## src/rtl/mem_access_unit_pkg.sv

```systemverilog
// Shared MEM-stage definitions: access FSM states, Funct3 codes, request record and
// lane helpers used by mem_access_unit and its load extender.
package mem_access_unit_pkg;

  typedef enum logic [1:0] {
    ST_IDLE = 2'd0,
    ST_BUSY = 2'd1,
    ST_DONE = 2'd2
  } mem_state_e;

  localparam logic [2:0] F3_B  = 3'b000;
  localparam logic [2:0] F3_H  = 3'b001;
  localparam logic [2:0] F3_W  = 3'b010;
  localparam logic [2:0] F3_BU = 3'b100;
  localparam logic [2:0] F3_HU = 3'b101;

  typedef enum logic [1:0] {
    SZ_B = 2'd0,
    SZ_H = 2'd1,
    SZ_W = 2'd2
  } mem_size_e;

  typedef struct packed {
    logic        we;
    logic [31:0] addr;
    logic [3:0]  be;
    logic [31:0] wdata;
    logic [2:0]  funct3;
    logic [1:0]  lane;
  } mem_req_t;

  // Unlisted Funct3 codes fall back to a full-word access.
  function automatic mem_size_e f3_size(input logic [2:0] f3);
    case (f3)
      F3_B, F3_BU: f3_size = SZ_B;
      F3_H, F3_HU: f3_size = SZ_H;
      default:     f3_size = SZ_W;
    endcase
  endfunction

  function automatic logic [3:0] lane_be(input mem_size_e sz, input logic [1:0] lane);
    case (sz)
      SZ_B:    lane_be = 4'b0001 << lane;
      SZ_H:    lane_be = lane[1] ? 4'b1100 : 4'b0011;
      default: lane_be = 4'b1111;
    endcase
  endfunction

  function automatic logic [31:0] lane_wdata(input mem_size_e sz, input logic [31:0] wd);
    case (sz)
      SZ_B:    lane_wdata = {4{wd[7:0]}};
      SZ_H:    lane_wdata = {2{wd[15:0]}};
      default: lane_wdata = wd;
    endcase
  endfunction

endpackage

```

## src/rtl/mem_access_unit_load_extend.sv

```systemverilog
// Load lane select and sign/zero extension of a bus read word.
module mem_access_unit_load_extend
  import mem_access_unit_pkg::*;
(
  input  logic [31:0] rdata_i,
  input  logic [2:0]  funct3_i,
  input  logic [1:0]  lane_i,
  output logic [31:0] data_o
);

  logic [7:0]  byte_sel;
  logic [15:0] half_sel;

  always_comb begin
    case (lane_i)
      2'd0:    byte_sel = rdata_i[7:0];
      2'd1:    byte_sel = rdata_i[15:8];
      2'd2:    byte_sel = rdata_i[23:16];
      default: byte_sel = rdata_i[31:24];
    endcase
    half_sel = lane_i[1] ? rdata_i[31:16] : rdata_i[15:0];
  end

  always_comb begin
    case (funct3_i)
      F3_B:    data_o = {{24{byte_sel[7]}}, byte_sel};
      F3_BU:   data_o = {24'd0, byte_sel};
      F3_H:    data_o = {{16{half_sel[15]}}, half_sel};
      F3_HU:   data_o = {16'd0, half_sel};
      default: data_o = rdata_i;
    endcase
  end

endmodule

```

## src/rtl/mem_access_unit.sv

```systemverilog
// MEM-stage data-memory access engine: single-outstanding req/ack bus with timeout.
// Optional misaligned-access trap enabled by defining MISALIGN_CHECK_EN.
module mem_access_unit
  import mem_access_unit_pkg::*;
#(
  parameter int unsigned TIMEOUT_CYCLES = 16
) (
  input  logic        clk,
  input  logic        reset,
  input  logic        mem_read,
  input  logic        mem_write,
  input  logic [2:0]  funct3,
  input  logic [31:0] addr,
  input  logic [31:0] wdata,
  output logic        stall,
  output logic [31:0] load_data,
  output logic        bus_err,
  output logic        misalign,
  output logic        bus_req,
  output logic        bus_we,
  output logic [31:0] bus_addr,
  output logic [3:0]  bus_be,
  output logic [31:0] bus_wdata,
  input  logic        bus_ack,
  input  logic [31:0] bus_rdata
);

  localparam int unsigned CntW = $clog2(TIMEOUT_CYCLES + 1);

  mem_state_e    state_q, state_d;
  mem_req_t      req_q, req_d, req_new;
  logic [CntW-1:0] cnt_q, cnt_d;
  logic [31:0]   load_data_q, load_data_d;
  logic          bus_err_q, bus_err_d;
  logic          access_valid;
  logic          mis;
  mem_size_e     size;
  logic [31:0]   ext_data;

  assign access_valid = mem_read | mem_write;
  assign size         = f3_size(funct3);

`ifdef MISALIGN_CHECK_EN
  always_comb begin
    case (size)
      SZ_H:    mis = addr[0];
      SZ_W:    mis = |addr[1:0];
      default: mis = 1'b0;
    endcase
  end
`else
  assign mis = 1'b0;
`endif

  always_comb begin
    req_new.we     = mem_write;
    req_new.addr   = {addr[31:2], 2'b00};
    req_new.be     = lane_be(size, addr[1:0]);
    req_new.wdata  = lane_wdata(size, wdata);
    req_new.funct3 = funct3;
    req_new.lane   = addr[1:0];
  end

  mem_access_unit_load_extend u_load_extend (
    .rdata_i  (bus_rdata),
    .funct3_i (req_q.funct3),
    .lane_i   (req_q.lane),
    .data_o   (ext_data)
  );

  always_comb begin
    state_d     = state_q;
    req_d       = req_q;
    cnt_d       = cnt_q;
    load_data_d = load_data_q;
    bus_err_d   = 1'b0;
    unique case (state_q)
      ST_IDLE: begin
        if (access_valid) begin
          if (mis) begin
            load_data_d = '0;
          end else begin
            state_d = ST_BUSY;
            req_d   = req_new;
            cnt_d   = '0;
          end
        end
      end
      ST_BUSY: begin
        if (bus_ack) begin
          state_d = ST_DONE;
          if (!req_q.we) load_data_d = ext_data;
        end else if (cnt_q == CntW'(TIMEOUT_CYCLES - 1)) begin
          // Last permitted wait cycle passed without ack: abandon the access.
          state_d     = ST_DONE;
          bus_err_d   = 1'b1;
          load_data_d = '0;
          cnt_d       = cnt_q + CntW'(1);
        end else begin
          cnt_d = cnt_q + CntW'(1);
        end
      end
      ST_DONE: state_d = ST_IDLE;
      default: state_d = ST_IDLE;
    endcase
  end

  always_ff @(posedge clk or posedge reset) begin
    if (reset) begin
      state_q     <= ST_IDLE;
      req_q       <= '0;
      cnt_q       <= '0;
      load_data_q <= '0;
      bus_err_q   <= 1'b0;
    end else begin
      state_q     <= state_d;
      req_q       <= req_d;
      cnt_q       <= cnt_d;
      load_data_q <= load_data_d;
      bus_err_q   <= bus_err_d;
    end
  end

  assign bus_req   = (state_q == ST_BUSY);
  assign bus_we    = req_q.we;
  assign bus_addr  = req_q.addr;
  assign bus_be    = req_q.be;
  assign bus_wdata = req_q.wdata;
  assign load_data = load_data_q;
  assign bus_err   = bus_err_q;
  assign stall     = ((state_q == ST_IDLE) && access_valid && !mis) || (state_q == ST_BUSY);
  assign misalign  = (state_q == ST_IDLE) && access_valid && mis;

endmodule

```

## config.mk

```make
export PLATFORM = asap7
export DESIGN_NAME = mem_access_unit
export DESIGN_NICKNAME = d
export VERILOG_FILES = /design/src/rtl/mem_access_unit_pkg.sv /design/src/rtl/mem_access_unit_load_extend.sv /design/src/rtl/mem_access_unit.sv
export SDC_FILE = /design/constraint.sdc
export NUM_CORES = 1
export LEC_CHECK = 0
export ABC_CLOCK_PERIOD_IN_PS = 358
export BUFFER_PORTS_ARGS = -buffer_cell BUFx2_ASAP7_75t_R
export CORE_AREA = 1 1 17.6 17.8
export CORNER = BC
export CTS_BUF_LIST = BUFx16f_ASAP7_75t_R
export CTS_CLUSTER_DIAMETER = 40
export DETAILED_ROUTE_END_ITERATION = 6
export DIE_AREA = 0 0 18.6 18.8
export PLACE_DENSITY_LB_ADDON = 0.25
export RECOVER_POWER = 25
export SYNTH_ARGS = -nofsm -noshare
export SYNTH_HDL_FRONTEND = slang
export SYNTH_SLANG_ARGS = --single-unit
```

## constraint.sdc

```tcl
# times in ps, capacitances in fF
create_clock -name clk -period 358 [get_ports clk]
set_clock_uncertainty 10 [all_clocks]
set_input_delay 53.7 -clock clk [delete_from_list [all_inputs] [get_ports clk]]
set_output_delay 53.7 -clock clk [all_outputs]
set_load 2 [all_outputs]
```

==> impl_metrics.json, run 1 <==
{
  "drv_cap": 0,
  "period_needed_ps": 274.6,
  "critPathLaunchType": "register",
  "first_pass_grt_wire_length_microns": 3298,
  "powerDensity_nw_per_um2": 24650,
  "synth_ff_type": "DFFASRHQNx1_ASAP7_75t_R",
  "worst_ir_drop_vdd_mv": 6.773,
  "first_global_vias": 6266,
  "asyncSetResetFlopFracSynth_pct": 100.0,
  "synth.area.top_cells": "DFFASRHQNx1_ASAP7_75t_R, BUFx2_ASAP7_75t_R, INVx1_ASAP7_75t_R, OA21x2_ASAP7_75t_R, AO21x1_ASAP7_75t_R",
  "final_max_slew_viol_count": 0,
  "die_h_microns": 18.80,
  "globalplace.congestion": 0.5552,
  "max_slew_margin_pct": 27.32,
  "detail_route.wirelength_microns": 2218,
  "row_count": 61,
  "insertedDiodeCount": 0,
  "final_antenna_net_count": 0,
  "routed_wire_length_per_instance_microns": 2.094,
  "worst_setup_path_end_kind": "register",
  "leakage_nw": 52.05,
  "synth_comb_area_leader": "compound AO/OA/AOI/OAI gates",
  "cell_depth_of_the_worst_min_delay_path": 2,
  "number_of_design_rule_violations_left_by_the_first_detailed_router_iteration": 150,
  "switching_share_pct": 37.61,
  "yosysWarnings": 1,
  "power.share.clock_pct": 15.9,
  "synthAdderAreaFrac_pct": 0,
  "core_area_sq_um": 272.2,
  "fin_util_pct": 40.95,
  "synthesis.area_per_instance_sq_um": 0.1305,
  "post_cts_resize_count": 0,
  "p_switching_mw": 1.033,
  "share_of_the_yosys_chip_area_belonging_to_registers_pct": 46.15,
  "total_instance_count_after_detailed_placement": 1043,
  "clk_pin_slew_ps": 11,
  "grt_start_max_net_pins": 67,
  "kind_of_path_behind_the_tightest_hold_check": "in -> reg",
  "grt_setup_unrepaired": "no",
  "cts_max_path_buffers": 2,
  "fillCellCount": 1447,
  "mappedNetlistArea_sq_um": 92.00,
  "ys_seq_elements": 112,
  "final_layout_size_suffix_gt1_share_pct": 39.81,
  "detail_route.drc_violations": 0,
  "netlist_instances": 705,
  "floorplan.initialDensity_pct": 33.80,
  "yosysTopAreaCell": "DFFASRHQNx1_ASAP7_75t_R",
  "port_buffers": 205,
  "area_fraction_in_compound_gates_after_synthesis_pct": 26.66,
  "area_growth_from_synthesis_to_final_layout_pct": 21.14,
  "fin_tns_setup_ps": 0,
  "grt_overflow_total": 0,
  "final_cells": 1059,
  "cts_tree": "built",
  "pwr-share-comb_pct": 51.1,
  "numCtsBuffers": 9,
  "fmaxAchievable_mhz": 3642,
  "crit_required_ps": 381,
  "grt.total_usage_pct": 7.535,
  "timing_worst_slew_pin_value_ps": 232.6,
  "clkSinkCount": 112,
  "post_synth_num_cell_types": 26,
  "dieArea_sq_um": 349.7,
  "setup-violations-final": 0,
  "status": "finished clean",
  "post-synth-top-area-fraction_pct": 46.15,
  "worst-setup-path-type": "reg -> reg",
  "final_hold_violation_count": 0,
  "cts.hold.buffers_added": 0,
  "dp_hpwl_microns": 1627,
  "worst_skew_pair.late_latency_ps": 39,
  "worst-r2r-cell-count": 5,
  "crit_arrival_ps": 297,
  "via_to_cell_ratio": 6.529,
  "postCtsSetupBuffers": 0,
  "root_buffer": "BUFx16f_ASAP7_75t_R",
  "pin_count": 209,
  "share_seq_of_total_power_pct": 33.0,
  "synth-simple-area-share_pct": 11.43,
  "ctsHtreeMaxLevel": 3,
  "detailedRoute.firstPassIterationCount": 6,
  "crit_fanout": 20,
  "chipWidth_microns": 18.60,
  "final_nets": 1036,
  "count_of_vias_placed_by_the_detailed_router": 6914,
  "cell_internal_pwr_mw": 1.714,
  "xor_and_xnor_area_share_after_synthesis_pct": 0.1743,
  "post-route-period-util_pct": 76.69
}
==> layer usage <==
metal	up-vias	track usage (%)	routed length, microns
M1	2586	-	-
M2	3726	17.46	850
M3	455	13.68	960
M4	145	3.161	243
M5	2	3.158	163
M6	0	0	0
M7	-	0	0
==> cells by family after synthesis <==
kind of cell    count (synthesis)
compound gates                222
other cells                     2
flops                         112
buf+inv                       248
simple gates                  120
xor+xnor                        1
==> cell usage in the layout, fill, tap and decap left out, drive strengths merged, types with 11 or more instances in the layout <==
cell type / Yosys / layout
NAND2: 29 / 29
AO32: 29 / 29
DFFASRHQN: 112 / 112
AO221: 23 / 23
AO21: 63 / 63
BUF: 111 / 223
OA21: 55 / 55
INV: 137 / 144
AND2: 22 / 22
OR2: 45 / 45
OA211: 18 / 18
OR3: 11 / 11
TIEHI: 1 / 112
==> Yosys cell counts (2+ instances only) <==
master / instances
NOR2x1_ASAP7_75t_R: 4
AOI211x1_ASAP7_75t_R: 6
BUFx6f_ASAP7_75t_R: 2
AO21x1_ASAP7_75t_R: 63
BUFx2_ASAP7_75t_R: 107
OA211x2_ASAP7_75t_R: 18
OA21x2_ASAP7_75t_R: 55
OR2x2_ASAP7_75t_R: 45
OR3x1_ASAP7_75t_R: 11
AND2x2_ASAP7_75t_R: 22
OAI21x1_ASAP7_75t_R: 10
OAI22x1_ASAP7_75t_R: 6
AND3x1_ASAP7_75t_R: 8
AO32x1_ASAP7_75t_R: 28
BUFx3_ASAP7_75t_R: 2
AO221x1_ASAP7_75t_R: 23
INVx1_ASAP7_75t_R: 137
DFFASRHQNx1_ASAP7_75t_R: 112
NAND2x1_ASAP7_75t_R: 29
OA22x2_ASAP7_75t_R: 2
AOI21x1_ASAP7_75t_R: 10
==> state kept, by name, summed over array words and instances (netlist names) <==
signal and count:
bus_addr 30, bus_be 4, bus_err 1, bus_wdata 32, bus_we 1, cnt_q 5, load_data 32, req_q 5
state_q 2
==> power by group through the flow <==
stage | Combinational (mW) | Sequential, mW | Clock (mW)
after floorplan | 1.22 | 0.899 | 0
after global placement | 1.41 | 0.914 | 0
after detailed placement | 1.41 | 0.916 | 0
after CTS | 1.42 | 0.907 | 0.441
after global routing | 1.48 | 0.917 | 0.456
final | 1.40 | 0.905 | 0.437
==> path summary, 6_finish.rpt <==
check,endpoint,from,slack [ps]
min in group asynchronous,bus_addr[17],reset,54
max,load_data[18],req_q[1],83
max in group asynchronous,bus_addr[24],reset,140
min,req_q[4],funct3[2],18
min reg2reg,load_data[2],load_data[2],28
max reg2reg,load_data[18],req_q[1],83
==> layout make-up <==
class	count	area [sq um]	area share (%)
Sequential cell	112	42.46	38.10
Tap cell	122	3.558	3.192
Inverter	137	5.992	5.377
Timing Repair Buffer	214	15.76	14.14
Clock inverter	7	0.5686	0.5102
Clock buffer	9	2.887	2.590
Multi-Input combinational cell	343	35.20	31.58
Tie cell	115	5.030	4.513
==> through the flow <==
stage                     hold slack [ps]  setup WS [ps]  power [mW]  area, sq um
after floorplan                     26.90          87.38       2.122        96.94
after detailed placement            28.41          88.91       2.329        108.1
final                               18.36          83.45       2.747        111.5
after CTS                           15.99          86.55       2.765        111.6
after global routing                14.81          77.02       2.850        111.5
after global placement              28.30          91.01       2.324        108.1
==> critical path, cell delays in order, from the launching register on <==
cell and delay (ps):
DFFASRHQNx1_ASAP7_75t_R 65, AND2x2_ASAP7_75t_R 27, AO21x1_ASAP7_75t_R 49, AO32x2_ASAP7_75t_R 61, AO221x1_ASAP7_75t_R 28, AO32x1_ASAP7_75t_R 22
Note: power is estimated with default switching activity, not from simulation.
==> inputs of run 2 (changes only) <==
--- a/config.mk
+++ b/config.mk
@@ -5,7 +5,7 @@
 export SDC_FILE = /design/constraint.sdc
 export NUM_CORES = 1
 export LEC_CHECK = 0
-export ABC_CLOCK_PERIOD_IN_PS = 358
+export ABC_CLOCK_PERIOD_IN_PS = 270
 export BUFFER_PORTS_ARGS = -buffer_cell BUFx2_ASAP7_75t_R
 export CORE_AREA = 1 1 17.6 17.8
 export CORNER = BC
==> constraint.sdc (replaced) <==
# times in ps, capacitances in fF
create_clock -name clk -period 270 [get_ports clk]
set_clock_uncertainty 10 [all_clocks]
set_input_delay 40.5 -clock clk [delete_from_list [all_inputs] [get_ports clk]]
set_output_delay 40.5 -clock clk [all_outputs]
set_load 2 [all_outputs]
==> run 2 against run 1 <==
  * Cell count grew 0.47%
  * Worst setup slack lost 46 ps
  * Clock-buffer cell count is the same
  * Combinational power grew 34%
  * Critical endpoint is now stall
==> impl_metrics.json, run 2 (same netlist as run 1, synthesis figures left out) <==
{
  "count_of_vias_placed_by_the_detailed_router": 6889,
  "grt_setup_unrepaired": "no",
  "hold_ws_ps": 4.990,
  "area_growth_from_synthesis_to_final_layout_pct": 22.28,
  "max_slew_margin_pct": 45.73,
  "worst_setup_path_end_kind": "output pin",
  "insertedDiodeCount": 0,
  "ctsHtreeMaxLevel": 3,
  "post_cts_resize_count": 0,
  "final_max_slew_viol_count": 0,
  "mostFrequentLayoutCells": "BUFx2_ASAP7_75t_R, INVx1_ASAP7_75t_R, DFFASRHQNx1_ASAP7_75t_R, TIEHIx1_ASAP7_75t_R, AO21x1_ASAP7_75t_R",
  "detail_route.drc_violations": 0,
  "crit_fanout": 19,
  "post-route-period-util_pct": 86.22,
  "first_pass_grt_wire_length_microns": 3413,
  "cell_depth_of_the_worst_min_delay_path": 2,
  "timing.reg2reg.setup_slack_ps": 40,
  "kind_of_path_behind_the_tightest_hold_check": "in -> reg",
  "core_area_sq_um": 272.2,
  "final_hold_violation_count": 0,
  "hold_end": "req_q[4]",
  "floorplan.initialDensity_pct": 33.80,
  "timing_worst_slew_pin_value_ps": 173.7,
  "number_of_design_rule_violations_left_by_the_first_detailed_router_iteration": 227,
  "cts.hold.buffers_added": 0,
  "die_h_microns": 18.80,
  "first_global_vias": 6534,
  "port_buffers": 205,
  "detail_route.wirelength_microns": 2227,
  "pin_count": 209,
  "cts_tree": "built",
  "grt_start_max_net_pins": 54,
  "wl_m2_microns": 862,
  "layout.cells.most_common": "BUFx2_ASAP7_75t_R",
  "clkSinkCount": 112,
  "fmaxAchievable_mhz": 4296,
  "crit_required_ps": 220,
  "design_power_mw": 3.671,
  "critical_path.reg2reg.startpoint": "req_q[1]",
  "period_needed_ps": 232.8,
  "root_buffer": "BUFx16f_ASAP7_75t_R",
  "critPathLaunchType": "register",
  "sequential_cell_area_sq_um": 42.46,
  "final_layout_size_suffix_gt1_share_pct": 40.23,
  "setup-violations-final": 0,
  "routed_wire_length_per_instance_microns": 2.093,
  "grt_overflow_total": 0,
  "worstHoldStart": "funct3[2]",
  "final_nets": 1041,
  "worst_skew_pair.late_latency_ps": 39,
  "crit_arrival_ps": 182,
  "leakage_nw": 52.65,
  "grt.total_usage_pct": 7.706,
  "row_count": 61,
  "numCtsBuffers": 9,
  "dp_hpwl_microns": 1659,
  "worst-setup-path-type": "reg -> out",
  "postCtsSetupBuffers": 0,
  "final_cell_area_sq_um": 112.5,
  "powerDensity_nw_per_um2": 32630,
  "clk_pin_slew_ps": 12,
  "dieArea_sq_um": 349.7,
  "fin_tns_setup_ps": 0,
  "worst_ir_drop_vdd_mv": 7.778,
  "fillCellCount": 1497,
  "wl_m3_microns": 980,
  "multiInputGateArea_sq_um": 35.20,
  "chipWidth_microns": 18.60,
  "worst-r2r-cell-count": 5,
  "dr_wl_m4_microns": 226,
  "final_antenna_net_count": 0,
  "drv_cap": 0,
  "globalplace.congestion": 0.5536,
  "cts_max_path_buffers": 2,
  "detailedRoute.firstPassIterationCount": 4,
  "capturing_point_of_the_worst_reg2reg_path": "load_data[17]",
  "postPlaceCellArea_sq_um": 108.7,
  "via_to_cell_ratio": 6.475,
  "status": "finished clean"
}
[run 2: changes by cell type in the layout (fill, tap and decap cells not counted)]
| cell | previous run | this run |
|---|---|---|
| INVx5_ASAP7_75t_R | 3 | 1 |
| INVx3_ASAP7_75t_R | 1 | 2 |
| BUFx3_ASAP7_75t_R | 6 | 9 |
| INVx2_ASAP7_75t_R | 1 | 0 |
| INVx1_ASAP7_75t_R | 138 | 137 |
| BUFx6f_ASAP7_75t_R | 1 | 3 |
| CKINVDCx5p33_ASAP7_75t_R | 0 | 2 |
| INVx4_ASAP7_75t_R | 1 | 2 |
[run 2: layout make-up]
cell class / count / area share [%]
Clock buffer: 9 / 2.566
Multi-Input combinational cell: 343 / 31.29
Timing Repair Buffer: 219 / 14.50
Inverter: 137 / 5.327
Tie cell: 115 / 4.471
Tap cell: 122 / 3.162
Clock inverter: 7 / 0.9461
Sequential cell: 112 / 37.74
[run 2: worst max path at each step]
stage                    endpoint  slack, ps        from
floorplan            bus_addr[10]         13       reset
global placement    load_data[23]         47    req_q[1]
detailed placement  load_data[23]         46    req_q[1]
CTS                         stall         33  state_q[1]
global route                stall         30  state_q[1]
finish                      stall         37  state_q[1]
[run 2: worst max-delay path: stages (launching register included)]
cell and delay, ps:
DFFASRHQNx1_ASAP7_75t_R 54, AND2x2_ASAP7_75t_R 26, OAI21x1_ASAP7_75t_R 8, BUFx3_ASAP7_75t_R 28, NAND2x1_ASAP7_75t_R 9, BUFx2_ASAP7_75t_R 18
[run 2: per-stage QoR]
step / cells / setup WS (ps) / util [%]
after floorplan: 818 / 12.58 / -
after global placement: 1048 / 47.47 / 39.94
after detailed placement: 1048 / 45.64 / 39.94
after CTS: 1064 / 32.90 / 41.40
after global routing: 1064 / 29.74 / 41.34
final: 1064 / 37.20 / 41.34
[run 2: where the power goes]
| group | switching [mW] | internal [mW] | leakage, nW |
|---|---|---|---|
| clock | 0.270 | 0.321 | 3.43 |
| combinational | 0.978 | 0.903 | 36.1 |
| sequential | 0.138 | 1.06 | 13.1 |
[run 2: layer usage]
metal	vias up	GRT usage [%]	share of wire, %
M1	2596	-	-
M2	3731	17.33	39
M3	422	14.50	44
M4	140	3.071	10
M5	0	3.311	7.0
M6	0	0	0
M7	-	0	0
==> inputs of run 3 (changes only) <==
--- a/config.mk
+++ b/config.mk
@@ -7,12 +7,12 @@
 export LEC_CHECK = 0
 export ABC_CLOCK_PERIOD_IN_PS = 270
 export BUFFER_PORTS_ARGS = -buffer_cell BUFx2_ASAP7_75t_R
-export CORE_AREA = 1 1 17.6 17.8
+export CORE_AREA = 1.2 1.2 17.8 18
 export CORNER = BC
 export CTS_BUF_LIST = BUFx16f_ASAP7_75t_R
 export CTS_CLUSTER_DIAMETER = 40
 export DETAILED_ROUTE_END_ITERATION = 6
-export DIE_AREA = 0 0 18.6 18.8
+export DIE_AREA = 0 0 19 19.2
 export PLACE_DENSITY_LB_ADDON = 0.25
 export RECOVER_POWER = 25
 export SYNTH_ARGS = -nofsm -noshare
==> run 3 against run 2 <==
  * Wire length grew 1.0%
  * Worst setup slack lost 11 ps
  * Sequential cell count is the same
  * Fmax shrank 4.5%
  * Final area is essentially flat
  * Global-route usage shrank 0.33 points
  * Sequential power is essentially flat
  * Critical path type is now reg -> reg
  * Largest cell class unchanged
  * Highest routed layer unchanged
==> impl_metrics.json, run 3 (same netlist as run 1, synthesis figures left out) <==
{
  "drv_cap": 0,
  "critPathLaunchType": "register",
  "sequential_cell_area_sq_um": 42.46,
  "postPlaceCellArea_sq_um": 109.3,
  "grt_setup_unrepaired": "no",
  "fmaxAchievable_mhz": 4103,
  "post_cts_resize_count": 0,
  "cell_internal_pwr_mw": 2.288,
  "root_buffer": "BUFx16f_ASAP7_75t_R",
  "power.share.clock_pct": 15.7,
  "via_to_cell_ratio": 6.475,
  "cts.hold.buffers_added": 0,
  "grt.total_usage_pct": 7.380,
  "globalplace.congestion": 0.5173,
  "kind_of_path_behind_the_tightest_hold_check": "in -> reg",
  "crit_required_ps": 294,
  "number_of_design_rule_violations_left_by_the_first_detailed_router_iteration": 122,
  "detailedRoute.firstPassIterationCount": 4,
  "die_h_microns": 19.20,
  "setup-violations-final": 0,
  "groute.layer.m3.usage_pct": 13.45,
  "worst-setup-path-type": "reg -> reg",
  "chipWidth_microns": 19,
  "clkSinkCount": 112,
  "detail_route.wirelength_microns": 2250,
  "floorplan.initialDensity_pct": 33.80,
  "use_m2_pct": 16.91,
  "dieArea_sq_um": 364.8,
  "mostFrequentLayoutCells": "BUFx2_ASAP7_75t_R, INVx1_ASAP7_75t_R, DFFASRHQNx1_ASAP7_75t_R, TIEHIx1_ASAP7_75t_R, AO21x1_ASAP7_75t_R",
  "layout.cells.most_common": "BUFx2_ASAP7_75t_R",
  "insertedDiodeCount": 0,
  "final_antenna_net_count": 0,
  "grt_overflow_total": 0,
  "grt.busiest_layer": "M2",
  "crit_arrival_ps": 268,
  "max_slew_margin_pct": 45.47,
  "final_max_slew_viol_count": 0,
  "final_hold_violation_count": 0,
  "first_pass_grt_wire_length_microns": 3414,
  "dp_hpwl_microns": 1726,
  "powerDensity_nw_per_um2": 32520,
  "multiInputGateArea_sq_um": 35.20,
  "period_needed_ps": 243.7,
  "cts_tree": "built",
  "detail_route.drc_violations": 0,
  "first_global_vias": 6310,
  "status": "finished clean",
  "pwr-share-comb_pct": 51.7,
  "routed_wire_length_per_instance_microns": 2.103,
  "clk_pin_slew_ps": 11,
  "area_growth_from_synthesis_to_final_layout_pct": 22.31,
  "worst_ir_drop_vdd_mv": 10.65,
  "core_area_sq_um": 272.2,
  "leakage_nw": 52.96,
  "p_switching_mw": 1.371,
  "cts_max_path_buffers": 2,
  "switching_share_pct": 37.46,
  "pin_count": 209,
  "crit_fanout": 16,
  "grt_m4_use_pct": 3.011,
  "cell_depth_of_the_worst_min_delay_path": 2,
  "post-route-period-util_pct": 90.26,
  "final_nets": 1048,
  "hold_ws_ps": 5.665,
  "count_of_vias_placed_by_the_detailed_router": 6928,
  "fillCellCount": 1464,
  "postCtsSetupBuffers": 0,
  "fin_tns_setup_ps": 0,
  "share_seq_of_total_power_pct": 32.7,
  "worst_setup_path_end_kind": "register",
  "ctsHtreeMaxLevel": 3,
  "grt_start_max_net_pins": 37,
  "final_layout_size_suffix_gt1_share_pct": 40.61,
  "port_buffers": 205,
  "worst-r2r-cell-count": 5,
  "worst_skew_pair.late_latency_ps": 39,
  "row_count": 61,
  "timing_worst_slew_pin_value_ps": 174.5,
  "numCtsBuffers": 9,
  "final_cell_area_sq_um": 112.5
}
run 3: changes by cell type in the layout (fill, tap and decap cells not counted):
cell / delta
BUFx3_ASAP7_75t_R: +4
INVx2_ASAP7_75t_R: +1
INVx4_ASAP7_75t_R: -1
BUFx2_ASAP7_75t_R: +3
INVx5_ASAP7_75t_R: +2
INVx3_ASAP7_75t_R: -1
CKINVDCx5p33_ASAP7_75t_R: -2
run 3: final timing paths:
check                        startpoint       endpoint  slack [ps]
min in group asynchronous         reset   bus_addr[16]          35
setup reg to reg               req_q[1]  load_data[17]          26
max in group asynchronous         reset  load_data[13]         120
setup / recovery               req_q[1]  load_data[17]          26
hold / removal                funct3[2]       req_q[4]           6
hold reg to reg            load_data[1]   load_data[1]          28
run 3: metrics by stage:
stage                     util [%]  total power [mW]  setup WS, ps  cells
after floorplan                  -             2.814         12.58    818
after global placement       40.15             3.117         31.27   1055
after detailed placement     40.15             3.122         27.60   1055
after CTS                    41.40             3.696         26.24   1070
after global routing         41.35             3.809         17.85   1070
final                        41.35             3.659         26.29   1070
run 3: worst max-delay path: stages, from the launching register on:
cell,delay [ps]
DFFASRHQNx1_ASAP7_75t_R,55
INVx1_ASAP7_75t_R,28
AO21x1_ASAP7_75t_R,42
AO32x2_ASAP7_75t_R,53
AO221x1_ASAP7_75t_R,28
AO32x1_ASAP7_75t_R,21
run 3: layer usage:
metal	wire [microns]	part of all wire, %	vias up
M1	-	-	2609
M2	876	39	3711
M3	969	43	473
M4	248	11	135
M5	156	6.9	0
M6	0	0	0
M7	0	0	-
run 3: power groups by stage:
stage | logic [mW] | registers [mW] | clock network, mW
4_1_cts | 1.92 | 1.20 | 0.582
3_5_place_dp | 1.91 | 1.21 | 0
3_3_place_gp | 1.91 | 1.21 | 0
5_1_grt | 2.00 | 1.21 | 0.598
6_report | 1.89 | 1.20 | 0.573
2_1_floorplan | 1.62 | 1.19 | 0
run 3: final cells by class:
class	instances	area share [%]
sequential	112	37.73
multi-input combinational	343	31.28
timing repair buffer	226	15.00
inverter	137	5.325
tie	115	4.470
tap	122	3.161
clock buffer	9	2.565
clock inverter	6	0.4664
